### config.mk
export PLATFORM = ihp-sg13g2
export DESIGN_NAME = dpram_capture_ctrl
export DESIGN_NICKNAME = d
export VERILOG_FILES = /design/src/rtl/dpram_capture_ctrl_pkg.sv /design/src/rtl/dpram_capture_ctrl_rd_port.sv /design/src/rtl/dpram_capture_ctrl.sv
export SDC_FILE = /design/constraint.sdc
export NUM_CORES = 1
export LEC_CHECK = 0
export ABC_AREA = 1
export BUFFER_PORTS_ARGS = -buffer_cell sg13g2_buf_2
export CORE_MARGIN = 25
export CORE_UTILIZATION = 60
export CTS_BUF_LIST = sg13g2_buf_8
export CTS_CLUSTER_DIAMETER = 40
export DETAILED_ROUTE_END_ITERATION = 6
export PLACE_DENSITY_LB_ADDON = 0.25
export SLEW_MARGIN = 5
export SYNTH_ARGS = -nofsm -noshare
export SYNTH_HDL_FRONTEND = slang
export SYNTH_SLANG_ARGS = --single-unit
### constraint.sdc
create_clock -name clk -period 2.6 [get_ports clk]
set_clock_uncertainty 0.15 [all_clocks]
set_input_delay 0.13 -clock clk [delete_from_list [all_inputs] [get_ports clk]]
set_output_delay 0.13 -clock clk [all_outputs]
set_load 0.05 [all_outputs]
### src/rtl/dpram_capture_ctrl_pkg.sv
// Shared types and default sizes for the sample-capture controller.
// The buffer depth follows from the address width.
package dpram_capture_ctrl_pkg;

  localparam int ADDR_WIDTH_DEF = 13;
  localparam int DATA_WIDTH_DEF = 11;
  localparam int DEPTH          = 2 ** ADDR_WIDTH_DEF;

  typedef enum logic [2:0] {
    ST_IDLE,
    ST_PRE_FILL,
    ST_WAIT_TRIG,
    ST_POST_FILL,
    ST_READOUT
  } cap_state_e;

endpackage

### src/rtl/dpram_capture_ctrl_rd_port.sv
// Readout side: walks the RAM from the oldest sample and streams it out.
// Handshake: a word transfers on every cycle where rd_valid && rd_ready; while
// rd_valid && !rd_ready the read address is held, so rd_data stays stable.
module capture_rd_port
  import dpram_capture_ctrl_pkg::*;
#(
  parameter int ADDR_WIDTH = ADDR_WIDTH_DEF,
  parameter int DATA_WIDTH = DATA_WIDTH_DEF
) (
  input  logic                  clk,
  input  logic                  rst,
  input  logic                  active,
  input  logic                  start,
  input  logic [ADDR_WIDTH-1:0] start_addr,
  input  logic                  abort,
  input  logic                  rd_ready,
  input  logic [DATA_WIDTH-1:0] ram_b_rd_data,
  output logic [ADDR_WIDTH-1:0] ram_b_addr,
  output logic                  rd_valid,
  output logic [DATA_WIDTH-1:0] rd_data,
  output logic                  rd_last,
  output logic                  done,
  output logic                  last_accept
);

  logic [ADDR_WIDTH-1:0] rd_ptr;
  logic [ADDR_WIDTH-1:0] rd_cnt;
  logic                  fire;

  assign fire        = rd_valid && rd_ready;
  assign rd_last     = rd_valid && (rd_cnt == '1);
  assign last_accept = fire && rd_last;
  assign rd_data     = ram_b_rd_data;

  // Look one word ahead on a transfer so the RAM latency never costs a bubble.
  assign ram_b_addr = !active ? '0 : (fire ? rd_ptr + 1'b1 : rd_ptr);

  always_ff @(posedge clk or posedge rst) begin
    if (rst) begin
      rd_ptr   <= '0;
      rd_cnt   <= '0;
      rd_valid <= 1'b0;
      done     <= 1'b0;
    end else begin
      if (start) begin
        rd_ptr <= start_addr;
        rd_cnt <= '0;
      end else if (fire) begin
        rd_ptr <= rd_ptr + 1'b1;
        rd_cnt <= rd_cnt + 1'b1;
      end
      rd_valid <= active && !abort && !last_accept;
      done     <= last_accept && !abort;
    end
  end

endmodule

### src/rtl/dpram_capture_ctrl.sv
// Pre/post-trigger capture into a dual-port RAM, then full-buffer readout.
// The FSM and write port live here; the read side is capture_rd_port.
module dpram_capture_ctrl
  import dpram_capture_ctrl_pkg::*;
#(
  parameter int ADDR_WIDTH = ADDR_WIDTH_DEF,
  parameter int DATA_WIDTH = DATA_WIDTH_DEF
) (
  input  logic                  clk,
  input  logic                  rst,
  input  logic                  arm,
  input  logic                  abort,
  input  logic [ADDR_WIDTH-1:0] pre_len,
  input  logic                  trig,
  input  logic                  sample_valid,
  input  logic [DATA_WIDTH-1:0] sample_data,
  output logic [ADDR_WIDTH-1:0] ram_a_addr,
  output logic [DATA_WIDTH-1:0] ram_a_wr_data,
  output logic                  ram_a_wr_en,
  output logic [ADDR_WIDTH-1:0] ram_b_addr,
  input  logic [DATA_WIDTH-1:0] ram_b_rd_data,
  output logic                  rd_valid,
  input  logic                  rd_ready,
  output logic [DATA_WIDTH-1:0] rd_data,
  output logic                  rd_last,
  output logic                  busy,
  output logic                  done
);

  localparam logic [ADDR_WIDTH:0] FULL_CNT = {1'b1, {ADDR_WIDTH{1'b0}}};
  localparam logic [ADDR_WIDTH:0] ONE_CNT  = {{ADDR_WIDTH{1'b0}}, 1'b1};

  cap_state_e            state, state_next;
  logic [ADDR_WIDTH-1:0] wr_ptr;
  logic [ADDR_WIDTH-1:0] pre_q;
  logic [ADDR_WIDTH-1:0] trig_addr;
  logic [ADDR_WIDTH:0]   cnt;
  logic [ADDR_WIDTH:0]   cnt_inc;
  logic [ADDR_WIDTH:0]   post_target;
  logic                  capturing;
  logic                  hit;
  logic                  enter_readout;
  logic [ADDR_WIDTH-1:0] start_addr;
  logic                  last_accept;

  assign capturing   = (state == ST_PRE_FILL) || (state == ST_WAIT_TRIG) ||
                       (state == ST_POST_FILL);
  assign hit         = (state == ST_WAIT_TRIG) && sample_valid && trig;
  assign cnt_inc     = cnt + 1'b1;
  assign post_target = FULL_CNT - {1'b0, pre_q};

  assign ram_a_wr_en   = capturing && sample_valid && !abort;
  assign ram_a_addr    = wr_ptr;
  assign ram_a_wr_data = sample_data;
  assign busy          = (state != ST_IDLE);

  always_comb begin
    state_next    = state;
    enter_readout = 1'b0;
    start_addr    = trig_addr - pre_q;
    case (state)
      ST_IDLE:
        if (arm) state_next = (pre_len == '0) ? ST_WAIT_TRIG : ST_PRE_FILL;
      ST_PRE_FILL:
        if (sample_valid && cnt_inc == {1'b0, pre_q}) state_next = ST_WAIT_TRIG;
      ST_WAIT_TRIG:
        if (hit) begin
          // With pre_q = DEPTH-1 the trigger sample alone completes the buffer.
          if (post_target == ONE_CNT) begin
            state_next    = ST_READOUT;
            enter_readout = 1'b1;
            start_addr    = wr_ptr - pre_q;
          end else begin
            state_next = ST_POST_FILL;
          end
        end
      ST_POST_FILL:
        if (sample_valid && cnt_inc == post_target) begin
          state_next    = ST_READOUT;
          enter_readout = 1'b1;
        end
      ST_READOUT:
        if (last_accept) state_next = ST_IDLE;
      default:
        state_next = ST_IDLE;
    endcase
    if (abort) begin
      state_next    = ST_IDLE;
      enter_readout = 1'b0;
    end
  end

  always_ff @(posedge clk or posedge rst) begin
    if (rst) state <= ST_IDLE;
    else     state <= state_next;
  end

  always_ff @(posedge clk or posedge rst) begin
    if (rst) begin
      wr_ptr    <= '0;
      pre_q     <= '0;
      trig_addr <= '0;
      cnt       <= '0;
    end else if (!abort) begin
      if (state == ST_IDLE && arm) begin
        pre_q  <= pre_len;
        wr_ptr <= '0;
        cnt    <= '0;
      end
      if (capturing && sample_valid) wr_ptr <= wr_ptr + 1'b1;
      if ((state == ST_PRE_FILL || state == ST_POST_FILL) && sample_valid)
        cnt <= cnt_inc;
      if (hit) begin
        trig_addr <= wr_ptr;
        cnt       <= ONE_CNT;
      end
    end
  end

  capture_rd_port #(
    .ADDR_WIDTH(ADDR_WIDTH),
    .DATA_WIDTH(DATA_WIDTH)
  ) u_rd_port (
    .clk          (clk),
    .rst          (rst),
    .active       (state == ST_READOUT),
    .start        (enter_readout),
    .start_addr   (start_addr),
    .abort        (abort),
    .rd_ready     (rd_ready),
    .ram_b_rd_data(ram_b_rd_data),
    .ram_b_addr   (ram_b_addr),
    .rd_valid     (rd_valid),
    .rd_data      (rd_data),
    .rd_last      (rd_last),
    .done         (done),
    .last_accept  (last_accept)
  );

endmodule

==> flow_summary.yaml <==
pwr:
  ir_drop_mv: 8.70
  clkPwrFrac_pct: 16.7
  p_leak_nw: 415
  netSwitchingPower_w: 0.00184
  pwr_density_cell_nw_per_um2: 433
  seqPwrFrac_pct: 44.5
  netSwitchingFraction_pct: 35.5
  comb_power_share_pct: 38.8
  p_int_w: 0.00334
clock_tree:
  cts_buffers: 17
  cts_root_buf: "buf_8"
  clkTransAtPathRegs_ps: 30
  clock-sinks: 84
  cts_tree: "done"
  htree_levels: 4
  clock_latency_ps: 230
  clockBufferDepth: 2
timing:
  finalSetupViolCount: 0
  slew_violations: 0
  slew_headroom_pct: 77.8
  drv_fanout: 1
  period_minus_slack_ps: 2500
  worst_slew_pin_slew_ps: 557
  fmaxAchievable_ghz: 0.400
  fin_setup_tns_ps: 0
  setup_ws_ps: 99.2
  fin_crit_sh_pct: 96.2
  hold_violations: 0
finish:
  finalNetCount: 981
  area_growth_syn_to_layout_pct: 10.8
  multi_input_area_um2: 5590
  diodes: 0
  fin_util_pct: 67.8
  ff_latch_area_um2: 4120
  final_layout_size_suffix_gt1_share_pct: 12.0
  fillers: 931
synthesis:
  yosys-top-cells-area: "dfrbpq_1, nand2_1, xnor2_1, nor2_1, inv_1"
  synth.distinct_cells: 36
  post_synth.cell_area_avg_um2: 12.7
  synth_nets: 891
  ys_top_cells_by_count: "nand2_1, inv_1, nor2_1, dfrbpq_1, xnor2_1"
  yosys.area.top_type: "dfrbpq_1"
  yosysMostFrequentCell: "nand2_1"
  syn_inst: 849
  synth_area_um2: 10800
  ys_warn_count: 1
  synth_top_area_share_pct: 38.1
  synth_seq_cells: 84
  ys.flop_type: "dfrbpq_1"
  yosysSeqAreaShare_pct: 38.1
min_path:
  min_path_cells: 4
  holdCritStartpoint: "arm"
  min_to: "state[0]$_DFFE_PP0P_"
  hold_class: "in -> reg"
global_route:
  grt_max_degree: 17
  grt.busiest_layer: "Metal2"
  grt_pass1_vias: 5647
  metal2_usage_pct: 23.6
  grtUsagemetal3_pct: 14.0
  antenna_found_initial: 0
  grt_pass1_wl_mm: 36.1
  grt_util_all_layers_pct: 9.21
  metal4_usage_pct: 0.412
  grt_overflow_total: 0
floorplan:
  nWellTaps: 0
  row_count: 35
  pin_count: 95
  floorplan.core_area_um2: 17700
  start_util_pct: 61.2
  die_area_um2: 33900
  fp.dieH_um: 184
  die_w_um: 184
route:
  drtIter0Drc: 452
  wl_per_cell_um: 24.2
  routed_wl_mm: 23.0
  via_count: 5946
  dr.pass1.iters: 5
  ant_nets: 0
  drc: 0
  vias_per_cell: 6.27
placement:
  portBuffers: 50
  dp_slack_ps: 10.6
  dp_hpwl_mm: 17.9
  place.gp.congestion: 0.554
critical_path:
  regToRegSetupSlack_ps: 100
  critPathArrivalTime_ps: 2460
  cp_top_family: "simple AND/OR/NAND/NOR gates"
  crit_path_frequent_cell: "nand3_1"
  r2r_start: "cnt[0]$_DFFE_PP0P_"
  cp_cell_sequence: "nand3_1, nor2b_2, nand3_1, nand2b_1, nand2b_2, nor2_2, nand3_1, buf_1, xnor2_1, inv_1, nor2_1, nor2_2, nor2b_2, nand4_1, nand2_2, buf_1, mux2_1"
  rr_endpoint: "u_rd_port.rd_ptr[3]$_DFF_PP0_"
  cp_data_required_time_ps: 2560
  crit_slowest_cell: "dfrbpq_2"
  crit_type: "reg -> reg"
  cp_num_cells: 17
  path_buf_inv: 3
  worstPathMaxFanout: 7
  cpPeakStageDelay_ps: 210
  worst-r2r-cell-count: 17
  crit_path_end_kind: "register"
  start_kind: "register"
outcome:
  outcome: "finished with violations"
  violations: "max-fanout violations"
job:
  cap_violations: 0
==> placed cells by master (no fill, tap or decap), drive strengths merged, types with 10 or more instances in the layout <==
master,synthesis,layout
a21oi,38,38
buf,44,117
dfrbpq,84,84
dlygate4sd3,0,15
inv,126,138
nand2,154,154
nand2b,19,19
nand3,38,38
nand4,19,19
nor2,108,108
nor2b,21,21
nor3,34,34
nor4,13,13
o21ai,52,52
xnor2,61,61
xor2,10,10
==> worst max-delay path by stage <==
stage	to	slack [ps]	startpoint
6_report	u_rd_port.rd_ptr[3]$_DFF_PP0_	100	cnt[0]$_DFFE_PP0P_
3_3_place_gp	u_rd_port.rd_ptr[8]$_DFF_PP0_	170	cnt[0]$_DFFE_PP0P_
5_1_grt	u_rd_port.rd_ptr[6]$_DFF_PP0_	-80	cnt[0]$_DFFE_PP0P_
3_5_place_dp	u_rd_port.rd_ptr[7]$_DFF_PP0_	10	cnt[0]$_DFFE_PP0P_
4_1_cts	ram_b_addr[12]	3	u_rd_port.rd_valid$_DFF_PP0_
2_1_floorplan	ram_b_addr[12]	210	u_rd_port.rd_valid$_DFF_PP0_
==> registers in the layout, indices dropped and copies added (netlist names) <==
name and cells:
trig_addr 13, u_rd_port.rd_valid 1, u_rd_port.done 1, pre_q 13
cnt 14, u_rd_port.rd_cnt 13, state 3, ram_a_addr 13
u_rd_port.rd_ptr 13
==> worst register-to-register path: stages (launching register included) <==
cell and delay (ps):
dfrbpq_2 210, nand3_1 160, nor2b_2 100, nand3_1 120, nand2b_1 140, nand2b_2 140, nor2_2 90, nand3_1 140
buf_1 110, xnor2_1 140, inv_1 80, nor2_1 70, nor2_2 60, nor2b_2 110, nand4_1 130, nand2_2 170
buf_1 120, mux2_1 160
==> area by class of cell <==
class / instances / share of cell area [%]
multi-input combinational: 595 / 46.7
sequential: 84 / 34.4
timing repair buffer: 115 / 8.92
inverter: 126 / 6.02
clock buffer: 17 / 3.35
clock inverter: 12 / 0.546
==> per-stage QoR <==
stage,hold WS (ps),area [µm²],instances,total power [W]
after floorplan,94.1,10800,849,0.00382
after global placement,110,11100,890,0.00420
after detailed placement,110,11100,890,0.00425
after CTS,20.2,11800,935,0.00515
after global routing,28.0,12000,949,0.00548
final,42.2,12000,949,0.00518
==> repair_timing <==
action,CTS,global route
endpoints found under the hold margin,16,0
endpoints found under the setup margin,2,33
setup buffers,1,14
hold buffers,15,0
gates resized for setup,1,13
pin swaps,1,9
==> cells by family (layout without fill, tap and decap cells) <==
| logic type | after synthesis | in the layout | share of synthesized area [%] |
|---|---|---|---|
| and+or+nand+nor | 423 | 423 | 32.8 |
| buffers and inverters | 170 | 270 | 10.5 |
| AOI/OAI and AO/OA | 97 | 97 | 8.35 |
| DFF | 84 | 84 | 38.1 |
| xor gates and xnor gates | 71 | 71 | 9.54 |
| muxes | 4 | 4 | 0.672 |
==> layer usage <==
metal / up-vias / wire [µm]
Metal1: 2931 / -
Metal2: 2706 / 11500
Metal3: 302 / 9800
Metal4: 7 / 1640
Metal5: - / 52
==> power by group through the flow <==
| stage | Sequential [W] | Clock (W) | Combinational [W] |
|---|---|---|---|
| floorplan | 0.00228 | 0 | 0.00154 |
| global placement | 0.00231 | 0 | 0.00189 |
| detailed placement | 0.00232 | 0 | 0.00193 |
| CTS | 0.00230 | 0.000877 | 0.00197 |
| global route | 0.00233 | 0.000932 | 0.00222 |
| finish | 0.00230 | 0.000863 | 0.00201 |
(Power assumes the default switching activity.)
